===== config.mk =====
export PLATFORM = ihp-sg13g2
export DESIGN_NAME = ck1_spi_master_flat
export DESIGN_NICKNAME = d
export VERILOG_FILES = /design/src/rtl/ck1_spi_master_if.sv /design/src/rtl/ck1_spi_master.sv /design/src/flat_wrapper.sv
export SDC_FILE = /design/constraint.sdc
export NUM_CORES = 1
export LEC_CHECK = 0
export BUFFER_PORTS_ARGS = -buffer_cell sg13g2_buf_2
export CAP_MARGIN = 5
export CORE_ASPECT_RATIO = 1.25
export CORE_MARGIN = 20
export CORE_UTILIZATION = 31
export DETAILED_ROUTE_END_ITERATION = 6
export PLACE_DENSITY_LB_ADDON = 0.25
export REMOVE_ABC_BUFFERS = 1
export SLEW_MARGIN = 10
export SYNTH_ARGS = -nofsm -noshare
export SYNTH_HDL_FRONTEND = slang
export SYNTH_SLANG_ARGS = --single-unit

===== constraint.sdc =====
create_clock -name clk -period 2.3 [get_ports clk]
set_input_delay 0.46 -clock clk [delete_from_list [all_inputs] [get_ports clk]]
set_output_delay 0.46 -clock clk [all_outputs]
set_load 0.02 [all_outputs]

===== src/rtl/ck1_spi_master_if.sv =====
// ck1_spi_master_if
//   Bundles the SPI pins and the host-side command/status signals of
//   ck1_spi_master.
//   master modport: the SPI master itself. It drives the SPI pins, the
//                   received byte and the ready flag, and it consumes the
//                   host strobes and spi_miso.
//   slave modport : the host/peripheral side, which is the mirror image.
//   Signals:
//     spi_ss, spi_sck, spi_mosi  SPI pins driven by the master
//     spi_miso                   SPI data returned by the device
//     spi_enable/_vld            select request and its strobe
//     spi_start                  start-transfer strobe
//     spi_tx_data/_vld           byte to send and its load strobe
//     spi_rx_data                last received byte
//     spi_ready                  idle flag; a transfer may start when it is 1
interface ck1_spi_master_if;
  logic       spi_ss;
  logic       spi_sck;
  logic       spi_mosi;
  logic       spi_miso;
  logic       spi_enable;
  logic       spi_enable_vld;
  logic       spi_start;
  logic [7:0] spi_tx_data;
  logic       spi_tx_data_vld;
  logic [7:0] spi_rx_data;
  logic       spi_ready;

  modport master (
    output spi_ss, spi_sck, spi_mosi, spi_rx_data, spi_ready,
    input  spi_miso, spi_enable, spi_enable_vld, spi_start,
           spi_tx_data, spi_tx_data_vld
  );

  modport slave (
    input  spi_ss, spi_sck, spi_mosi, spi_rx_data, spi_ready,
    output spi_miso, spi_enable, spi_enable_vld, spi_start,
           spi_tx_data, spi_tx_data_vld
  );
endinterface


===== src/rtl/ck1_spi_master.sv =====
// ck1_spi_master
//   Mode-0 SPI master that moves one byte per transfer, MSB first. Each
//   SCK half-period lasts HALF_PERIOD clk cycles. spi_ready is low for
//   exactly 16*HALF_PERIOD+1 cycles per transfer. The received byte is
//   published on the same edge on which spi_ready rises.
//   Ports:
//     clk      system clock; all state changes occur on its rising edge
//     reset_n  asynchronous, active-low reset
//     bus      ck1_spi_master_if.master: SPI pins plus host strobes/status
module ck1_spi_master #(
  parameter int HALF_PERIOD = 1
) (
  input  logic                   clk,
  input  logic                   reset_n,
  ck1_spi_master_if.master       bus
);

  typedef enum logic [1:0] {IDLE, SCK_LOW, SCK_HIGH, DONE} state_t;

  localparam logic [7:0] HALF_LAST = 8'(HALF_PERIOD - 1);

  state_t     state_reg,    state_next;
  logic [2:0] bit_cnt_reg,  bit_cnt_next;
  logic [7:0] half_cnt_reg, half_cnt_next;
  logic [7:0] tx_buf_reg,   tx_buf_next;
  logic [7:0] tx_shift_reg, tx_shift_next;
  logic [7:0] rx_shift_reg, rx_shift_next;
  logic [7:0] rx_data_reg,  rx_data_next;
  logic       ss_reg,       ss_next;
  logic       half_done;

  assign half_done = (half_cnt_reg == HALF_LAST);

  // State register
  always_ff @(posedge clk or negedge reset_n) begin
    if (!reset_n) begin
      state_reg    <= IDLE;
      bit_cnt_reg  <= 3'd0;
      half_cnt_reg <= 8'd0;
      tx_buf_reg   <= 8'd0;
      tx_shift_reg <= 8'd0;
      rx_shift_reg <= 8'd0;
      rx_data_reg  <= 8'd0;
      ss_reg       <= 1'b1;
    end else begin
      state_reg    <= state_next;
      bit_cnt_reg  <= bit_cnt_next;
      half_cnt_reg <= half_cnt_next;
      tx_buf_reg   <= tx_buf_next;
      tx_shift_reg <= tx_shift_next;
      rx_shift_reg <= rx_shift_next;
      rx_data_reg  <= rx_data_next;
      ss_reg       <= ss_next;
    end
  end

  // Next-state and datapath logic
  always_comb begin
    state_next    = state_reg;
    bit_cnt_next  = bit_cnt_reg;
    half_cnt_next = half_cnt_reg;
    tx_buf_next   = tx_buf_reg;
    tx_shift_next = tx_shift_reg;
    rx_shift_next = rx_shift_reg;
    rx_data_next  = rx_data_reg;
    // Slave select is independent of the transfer state machine.
    ss_next       = bus.spi_enable_vld ? ~bus.spi_enable : ss_reg;

    case (state_reg)
      IDLE: begin
        // The loaded byte lives in tx_buf so that a repeated start resends
        // it, even though the shift register has been consumed.
        if (bus.spi_tx_data_vld) begin
          tx_buf_next = bus.spi_tx_data;
        end
        if (bus.spi_start) begin
          state_next    = SCK_LOW;
          bit_cnt_next  = 3'd0;
          half_cnt_next = 8'd0;
          tx_shift_next = bus.spi_tx_data_vld ? bus.spi_tx_data : tx_buf_reg;
        end
      end
      SCK_LOW: begin
        if (half_done) begin
          half_cnt_next = 8'd0;
          state_next    = SCK_HIGH;
          rx_shift_next = {rx_shift_reg[6:0], bus.spi_miso};
        end else begin
          half_cnt_next = half_cnt_reg + 8'd1;
        end
      end
      SCK_HIGH: begin
        if (half_done) begin
          half_cnt_next = 8'd0;
          if (bit_cnt_reg == 3'd7) begin
            state_next = DONE;
          end else begin
            bit_cnt_next  = bit_cnt_reg + 3'd1;
            tx_shift_next = {tx_shift_reg[6:0], 1'b0};
            state_next    = SCK_LOW;
          end
        end else begin
          half_cnt_next = half_cnt_reg + 8'd1;
        end
      end
      DONE: begin
        rx_data_next = rx_shift_reg;
        state_next   = IDLE;
      end
      default: state_next = IDLE;
    endcase
  end

  // Outputs. SCK and ready are decoded from the registered state, so they
  // change on the same edges as the state itself. MOSI is the MSB of the
  // shift register, which only moves while SCK is low and is untouched
  // between transfers, so the last bit is held until the next start.
  always_comb begin
    bus.spi_sck     = (state_reg == SCK_HIGH);
    bus.spi_ready   = (state_reg == IDLE);
    bus.spi_mosi    = tx_shift_reg[7];
    bus.spi_ss      = ss_reg;
    bus.spi_rx_data = rx_data_reg;
  end

endmodule


===== src/flat_wrapper.sv =====
// flat-port wrapper written by rule: the top's interface ports become plain ports
module ck1_spi_master_flat 
#(
  parameter int HALF_PERIOD = 1
)
  (clk, reset_n, bus_spi_ss, bus_spi_sck, bus_spi_mosi, bus_spi_rx_data, bus_spi_ready, bus_spi_miso, bus_spi_enable, bus_spi_enable_vld, bus_spi_start, bus_spi_tx_data, bus_spi_tx_data_vld);
  ck1_spi_master_if bus_i ();
  input  logic clk;
  input  logic reset_n;
  output wire logic [$bits(bus_i.spi_ss)-1:0] bus_spi_ss;
  output wire logic [$bits(bus_i.spi_sck)-1:0] bus_spi_sck;
  output wire logic [$bits(bus_i.spi_mosi)-1:0] bus_spi_mosi;
  output wire logic [$bits(bus_i.spi_rx_data)-1:0] bus_spi_rx_data;
  output wire logic [$bits(bus_i.spi_ready)-1:0] bus_spi_ready;
  input wire logic [$bits(bus_i.spi_miso)-1:0] bus_spi_miso;
  input wire logic [$bits(bus_i.spi_enable)-1:0] bus_spi_enable;
  input wire logic [$bits(bus_i.spi_enable_vld)-1:0] bus_spi_enable_vld;
  input wire logic [$bits(bus_i.spi_start)-1:0] bus_spi_start;
  input wire logic [$bits(bus_i.spi_tx_data)-1:0] bus_spi_tx_data;
  input wire logic [$bits(bus_i.spi_tx_data_vld)-1:0] bus_spi_tx_data_vld;
  assign bus_spi_ss = bus_i.spi_ss;
  assign bus_spi_sck = bus_i.spi_sck;
  assign bus_spi_mosi = bus_i.spi_mosi;
  assign bus_spi_rx_data = bus_i.spi_rx_data;
  assign bus_spi_ready = bus_i.spi_ready;
  assign bus_i.spi_miso = bus_spi_miso;
  assign bus_i.spi_enable = bus_spi_enable;
  assign bus_i.spi_enable_vld = bus_spi_enable_vld;
  assign bus_i.spi_start = bus_spi_start;
  assign bus_i.spi_tx_data = bus_spi_tx_data;
  assign bus_i.spi_tx_data_vld = bus_spi_tx_data_vld;
  ck1_spi_master #(.HALF_PERIOD(HALF_PERIOD)) u_core (.clk(clk), .reset_n(reset_n), .bus(bus_i));
endmodule

==> After elaboration in Yosys (flattened, before gate mapping) <==
Index checks and enable logic that the tools add are counted.
{ "word_totals": {"reg_bits": 46, "in_bits": 15, "output_inout_bits": 12, "elab_cells": 45} }
{ "op_classes": {"add_sub_neg": 2, "eq_ne": 8, "muxes": 17, "bitwise": 1, "reduce_logical": 9} }
{ "op_table": {"columns": ["operator", "n"], "rows": [
  ["$mux W8", 6],
  ["$pmux W8 S2", 2],
  ["$mux W3", 3],
  ["$add A8 B1 Y8 const B", 1],
  ["$logic_not A8 Y1", 1],
  ["$mux W2", 4],
  ["$pmux W2 S4", 1],
  ["$ne A2 B1 Y1 const B", 3],
  ["$pmux W3 S2", 1],
  ["$eq A2 B2 Y1 const B", 2],
  ["$reduce_and A2 Y1", 2],
  ["$reduce_and A4 Y1", 1],
  ["$reduce_bool A2 Y1", 2],
  ["$add A3 B1 Y3 const B", 1],
  ["$eq A3 B3 Y1 const B", 1],
  ["$reduce_and A3 Y1", 1],
  ["$eq A2 B1 Y1 const B", 1],
  ["$logic_not A2 Y1", 1],
  ["$ne A2 B2 Y1 const B", 1],
  ["$reduce_or A2 Y1", 1],
  ["$not A1 Y1", 1]
]} }

==> Longest topological paths before layout <==
Gate-level depths: netlist of run 1.
{ "logic_depth": {"word_depth": 4, "mapped_depth": 7, "depth_no_buf": 6} }

==> Worst setup path before layout of run 1 <==
No wires, ideal clock.
{ "synth_path": {"kind": "input -> register", "start": "input bus_spi_tx_data_vld", "end": "register u_core.tx_shift_reg[7]", "setup_time_ns": 0.122, "arrival_time_ns": 1.051, "t_required_ns": 2.178, "slack_ns": 1.127, "stages": 4, "cell_sequence": "buf_1 -> mux2_1 -> mux2_1 -> mux2_1"} }
{ "synth_via": {"elab_chain_len": 3} }
{ "synth_rtl": {"columns": ["item", "line_no", "text"], "rows": [
  ["start: declaration", "flat_wrapper.sv:20", "input wire logic [$bits(bus_i.spi_tx_data_vld)-1:0] bus_spi_tx_data_vld;"],
  ["$mux W8", "ck1_spi_master.sv:80", "tx_shift_next = bus.spi_tx_data_vld ? bus.spi_tx_data : tx_buf_reg;"],
  ["$mux W8", "ck1_spi_master.sv:76", "if (bus.spi_start) begin"],
  ["$pmux W8 S2", "ck1_spi_master.sv:69", "case (state_reg)"],
  ["end signal: assignment", "ck1_spi_master.sv:50", "tx_shift_reg <= tx_shift_next;"],
  ["end: declaration", "ck1_spi_master.sv:26", "logic [7:0] tx_shift_reg, tx_shift_next;"]
]} }
No other way between the ends. The select of a mux whose other input is x is not followed.
A chain may end at the register's enable or synchronous reset.

==> Final worst setup path of run 1 <==
{ "layout_path": {"start": "register u_core.state_reg[0]", "end": "output bus_spi_ready"} }
{ "layout_via": {"elab_chain_len": 1} }
{ "layout_rtl": {"columns": ["item", "line_no", "text"], "rows": [
  ["start: declaration", "ck1_spi_master.sv:22", "state_t state_reg, state_next;"],
  ["start signal: assignment", "ck1_spi_master.sv:46", "state_reg <= state_next;"],
  ["$logic_not A2 Y1", "ck1_spi_master.sv:120", "bus.spi_ready = (state_reg == IDLE);"],
  ["end: declaration", "flat_wrapper.sv:14", "output wire logic [$bits(bus_i.spi_ready)-1:0] bus_spi_ready;"]
]} }
No other way between the ends.

==> metrics.cfg, run 1 <==
[floorplanning]
core.rowCount=33
taps=0
core_sq_mm=0.01281
die-area_sq_mm=0.02421
initial_core_util=0.3223
die_h_microns=169.0
pin_count=27
die_x_microns=143.2

[power_and_ir_drop]
power.switching_mw=0.6971
p_int_mw=2.126
power_density_mw_per_mm2=626.5
p_comb_frac=0.293
p_leak_nw=535.8
clock_power_share=0.114
pwr-share-seq=0.593
vdd_drop_max_uv=2842
swShare=0.2469

[synth]
synth_most_common_cell=mux2_1
synth_ff_type=dfrbpq_1
synth_top_area_share=0.5457
synthTopCellsByArea=dfrbpq_1 55%, mux2_1 21%, a221oi_1 2.8%
syn_area_sq_mm=0.004130
postSynthCellCount=200
yosys-top-cells-count=47 x mux2_1, 46 x dfrbpq_1, 14 x inv_1
synth_seq_cells=46
ys_seq_area_frac=0.5457
yosysWarningCount=1
ys_types=26
syn_avg_cell_area_sq_um=20.65
synth_top_area_cell=dfrbpq_1

[sta]
final.setup_skew_ns=0.007890
drv_slew=0
hold_slack_ns=0.3048
final-setup-viol-count=0
hold_viol_final=0
clock.fmax_mhz=591.0
finalCriticalPeriod_ns=1.692
period_share=0.7357
maxSlewHeadroom=0.8948
tightest_slew_ns=0.2637
setup_tns_ns=0
drv_fanout=0
rsz0062_at_grt=no

[setup_path]
start_kind=flip-flop
cp-end-kind=output pin
arrival_ns=1.23
crit_type=flip-flop to output pin
worstPathMaxFanout=7
required_ns=1.84

[detailed_routing]
wl_microns=6556
vias_per_cell=6.278
drc_errors=0
wire_per_inst_microns=26.76
dr_total_vias=1538
postRouteAntennaNets=0
firstDrtPassIters=4
drtIter0Drc=62

[placement]
place_congestion=0.4552
dpl.hpwl_microns=4961
placed_cells=234
place.port_buffers=26

[grt]
antenna_found_initial=0
grt_start_max_net_pins=9
grt_pass1_wl_microns=10620
grt-ovfl-total=0
grt_pass1_vias=1651
grt_usage=0.04014

[cells_and_area]
diodes=0
area.growth.synth_to_final_pct=9.139
stdcell_count=245
drive_above_1_share=0.1633
fin_nets=260

[clock_tree]
numClockSinks=46
cts_tree=done
clockBufferDepth=2
root_buffer=buf_4
ctsResizeCount=0
path_clk_slew_ns=0.05
clk_latency_ns=0.23
post_cts.repair.setup_buffers=0
ctsHoldBuffers=0
htreeDepth=3
cts_buffers=9

[job]
drv_cap=0

[worst_hold_path]
hp-class=flip-flop to flip-flop

[status]
outcome=finished clean

[layer usage]
metal	up-vias	global-route usage	wire, microns
Metal1	844	-	-
Metal2	686	0.1047	3793
Metal3	8	0.06043	2739
Metal4	0	0	23
Metal5	-	0	0
[through the flow]
| step | power [mW] | area [sq um] | setup WS, ns | utilization |
|---|---|---|---|---|
| CTS | 2.851 | 4507 | 0.5614 | 0.3517 |
| global route | 2.987 | 4507 | 0.4713 | 0.3517 |
| global placement | 2.519 | 4365 | 0.9145 | 0.3407 |
| finish | 2.824 | 4507 | 0.6079 | 0.3517 |
| floorplan | 2.277 | 3992 | 0.7280 | - |
| detailed placement | 2.529 | 4365 | 0.8274 | 0.3407 |
[cells in the final DEF, fill, tap and decap left out, drive strengths merged]
master / instances
a21o: 1
a21oi: 10
a221oi: 8
a22oi: 2
and2: 2
and3: 1
and4: 2
buf: 54
dfrbpq: 46
inv: 16
mux2: 47
nand2: 15
nand2b: 3
nand3: 4
nand4: 1
nor2: 8
nor2b: 3
nor3: 5
nor4: 5
o21ai: 12
[cells by family after synthesis]
logic type / synth area share
simple gates: 0.1112
mux: 0.2065
flops: 0.5457
compound gates: 0.08478
buf+inv: 0.05185
[power groups by stage]
stage	Combinational [mW]	Clock, mW	Sequential, mW
floorplan	0.566	0	1.71
global placement	0.829	0	1.69
detailed placement	0.836	0	1.69
CTS	0.838	0.334	1.68
global route	0.918	0.361	1.71
finish	0.827	0.321	1.68
[path summary, 6_finish.rpt]
path	cells past startpoint	slack, ns	start	to
setup / recovery	4	0.61	u_core.state_reg[0]	bus_spi_ready
hold / removal	2	0.30	u_core.bus.spi_ss	u_core.bus.spi_ss
setup reg to reg	8	0.83	u_core.state_reg[0]	u_core.tx_shift_reg[2]
hold reg to reg	2	0.30	u_core.bus.spi_ss	u_core.bus.spi_ss
max in group asynchronous	3	1.31	reset_n	u_core.tx_shift_reg[1]
min in group asynchronous	1	0.44	reset_n	u_core.bus.spi_rx_data[1]
[worst max-delay path, cell delays in order (launching register included)]
cell and delay (ns):
dfrbpq_1 0.23, buf_1 0.15, nor2_1 0.23, buf_1 0.24, buf_2 0.15
[layout make-up]
class	instances	area (sq um)
clock buffer	9	130.6
timing repair buffer	45	373.8
fill	839	8306
clock inverter	2	10.89
multi-input combinational	129	1662
inverter	14	76.20
sequential	46	2253
No activity file was read; power rests on OpenSTA's default activity.
==> inputs of run 2 (changes only) <==
- ABC_AREA: not set -> 1
- clock period: 2.3 -> 1.6 ns (I/O delays scaled with it)
==> run 2 against run 1 <==
  * Synthesized cell count rose by 25%
  * Hold slack got worse by 0.072 ns
  * Highest routed layer unchanged
  * Via count rose by 8.6%
  * Synthesized area fell by 1.2%
  * Critical path depth fell by 1
  * Core utilization rose by 0.080 points
  * Critical endpoint unchanged
  * Total power rose by 35%
  * Combinational power rose by 33%
  * Die area fell by 0.91%
  * Final area fell by 0.24%
  * Routed wire length fell by 2.3%
  * Sequential share of layout area rose by 0.12 points
==> metrics.cfg, run 2 <==
[status]
outcome=finished clean

[grt]
grt_pass1_vias=1723  ; +4.4%
grt_usage=0.03908  ; -0.001065
grt-ovfl-total=0  ; unchanged
grt_pass1_wl_microns=10260  ; -3.4%
grt_start_max_net_pins=9  ; unchanged
antenna_found_initial=0  ; unchanged

[cells_and_area]
layout_commonest_cell=nand2_1
diodes=0  ; unchanged
drive_above_1_share=0.2450  ; +0.08170
finalInstanceArea_sq_mm=0.004496  ; -0.24%
area.growth.synth_to_final_pct=10.23
fin_nets=313  ; +20%
fillers=839  ; unchanged
final_cell_mix=48 x nand2_1, 46 x dfrbpq_1, 31 x o21ai_1

[sta]
maxSlewHeadroom=0.9076  ; +0.01274
final-setup-viol-count=0  ; unchanged
final.setup_skew_ns=0.009483  ; +0.001593 ns
hold_viol_final=0  ; unchanged
drv_slew=0  ; unchanged
rsz0062_at_grt=no
drv_fanout=0  ; unchanged
setup_tns_ns=0  ; unchanged
finalCriticalPeriod_ns=1.226
clock.fmax_mhz=815.5
tightest_slew_ns=0.2317  ; -0.03193 ns
period_share=0.7664

[clock_tree]
cts_tree=done
clockBufferDepth=2  ; unchanged
post_cts.repair.setup_buffers=0  ; unchanged
ctsResizeCount=0  ; unchanged
numClockSinks=46  ; unchanged
cts_buffers=9  ; unchanged
clk_latency_ns=0.23  ; about the same
ctsHoldBuffers=0  ; unchanged
root_buffer=buf_4
path_clk_slew_ns=0.05  ; about the same
htreeDepth=3  ; unchanged

[detailed_routing]
wire_per_inst_microns=21.50  ; -20%
wl_metal2_microns=3582  ; -5.6%
dr_wl_metal4_microns=74  ; +220%
dr_total_vias=1670  ; +8.6%
route.metal3.wl_microns=2750  ; +0.40%
postRouteAntennaNets=0  ; unchanged
drc_errors=0  ; unchanged
vias_per_cell=5.604  ; -11%
drtIter0Drc=46  ; -26%
wl_microns=6407  ; -2.3%
firstDrtPassIters=4  ; unchanged

[setup_path]
slowest_stage=dfrbpq_1
worstPathCellList=nor2_1, buf_1, buf_2
crit_type=flip-flop to output pin
rr_worst_depth=8  ; unchanged
arrival_ns=0.91  ; -0.32 ns
start_kind=flip-flop
cp-end-kind=output pin
worst-path-stages=3  ; -1
worstPathMaxFanout=7  ; unchanged
required_ns=1.28  ; -0.56 ns
critical_path_buf_inv_count=2  ; -1
cpLargestDelayFamily=buffers and inverters
critPathMaxStageDelay_ns=0.22  ; -0.02 ns

[synth]
syn_avg_cell_area_sq_um=16.32  ; -21%
synth_ff_type=dfrbpq_1
synth_top_area_cell=dfrbpq_1
yosys-top-cells-count=48 x nand2_1, 46 x dfrbpq_1, 31 x o21ai_1
yosysWarningCount=1  ; unchanged
synth_top_area_share=0.5525  ; +0.006787
synth_most_common_cell=nand2_1
synth_seq_cells=46  ; unchanged
ys_types=25  ; -3.8%
ys_seq_area_frac=0.5525  ; +0.006787
syn_area_sq_mm=0.004079  ; -1.2%
synthTopCellsByArea=dfrbpq_1 55%, nand2_1 8.5%, o21ai_1 6.9%
postSynthCellCount=250  ; +25%

[power_and_ir_drop]
power.switching_mw=1.060  ; +52%
power_density_mw_per_mm2=849.4  ; +36%
p_comb_frac=0.287  ; -0.006
clock_power_share=0.123  ; +0.009
swShare=0.2776  ; +0.03071
pwr-share-seq=0.590  ; -0.003
p_leak_nw=531.6  ; -0.78%
vdd_drop_max_uv=4515  ; +59%
p_int_mw=2.758  ; +30%

[placement]
post_dp_cell_area_sq_mm=0.004355  ; -0.25%
place.port_buffers=26  ; unchanged
place_congestion=0.4702  ; +3.3%
dpl.hpwl_microns=4852  ; -2.2%

[floorplanning]
core_sq_mm=0.01275  ; -0.47%
taps=0  ; unchanged
initial_core_util=0.3198  ; -0.002470
core.rowCount=33  ; unchanged
die_x_microns=142.6  ; -0.44%
die_h_microns=168.2  ; -0.47%
pin_count=27  ; unchanged
die-area_sq_mm=0.02399  ; -0.91%

[job]
drv_cap=0  ; unchanged

[worst_hold_path]
hold_depth=2  ; unchanged
hp-class=input pin to flip-flop

run 2: cell count changes in the layout (fill, tap and decap cells not counted), moves of 5 or more:
cell	delta
inv_1	+13
inv_2	+5
a221oi_1	-8
nand2_2	+16
mux2_1	-38
nand2_1	+35
o21ai_1	+19
nor2_1	+6
nor2_2	+7
nand3_1	+9
a21oi_1	-6
run 2: worst paths after layout:
check                                     startpoint                         to  slack [ns]
setup / recovery                 u_core.state_reg[1]              bus_spi_ready        0.37
hold / removal                    bus_spi_enable_vld          u_core.bus.spi_ss        0.23
setup reg to reg                 u_core.state_reg[0]      u_core.bit_cnt_reg[1]        0.47
max in group asynchronous                    reset_n     u_core.tx_shift_reg[1]        0.86
min in group asynchronous                    reset_n  u_core.bus.spi_rx_data[5]        0.31
hold reg to reg            u_core.bus.spi_rx_data[6]  u_core.bus.spi_rx_data[6]        0.29
run 2: kinds of logic after synthesis:
group / count (synthesis) / synth area share
flip-flops: 46 / 0.5525
AO/OA/AOI/OAI: 38 / 0.08763
multiplexers: 9 / 0.04004
buffers and inverters: 42 / 0.07518
AND/OR/NAND/NOR: 115 / 0.2447
run 2: area by class of cell:
cell class	count	area (sq um)	share of cell area
Inverter	33	194.1	0.04318
Clock inverter	2	10.89	0.002421
Multi-Input combinational cell	162	1519	0.3378
Sequential cell	46	2253	0.5012
Timing Repair Buffer	46	388.3	0.08636
Clock buffer	9	130.6	0.02906
run 2: through the flow:
step	hold WS (ns)	instances	utilization	worst slack [ns]	power, mW
3_3_place_gp	0.2776	287	0.3414	0.4064	3.378
4_1_cts	0.2138	298	0.3525	0.3412	3.870
3_5_place_dp	0.2813	287	0.3414	0.4189	3.394
6_report	0.2329	298	0.3525	0.3738	3.819
2_1_floorplan	0.2676	241	-	0.1343	3.016
5_1_grt	0.2091	298	0.3525	0.2710	4.061
run 2: power groups by stage:
| stage | logic (mW) | registers [mW] | clock network, mW |
|---|---|---|---|
| after floorplan | 0.718 | 2.30 | 0 |
| after global placement | 1.11 | 2.27 | 0 |
| after detailed placement | 1.12 | 2.28 | 0 |
| after CTS | 1.12 | 2.26 | 0.492 |
| after global routing | 1.25 | 2.28 | 0.536 |
| final | 1.10 | 2.25 | 0.470 |
run 2: per-layer routing:
metal	track usage	vias to the layer above	part of all wire
Metal2	0.09826	727	0.56
Metal3	0.06136	9	0.43
Metal4	0.0005746	0	0.012
Metal5	0	-	0
Metal1	-	934	-
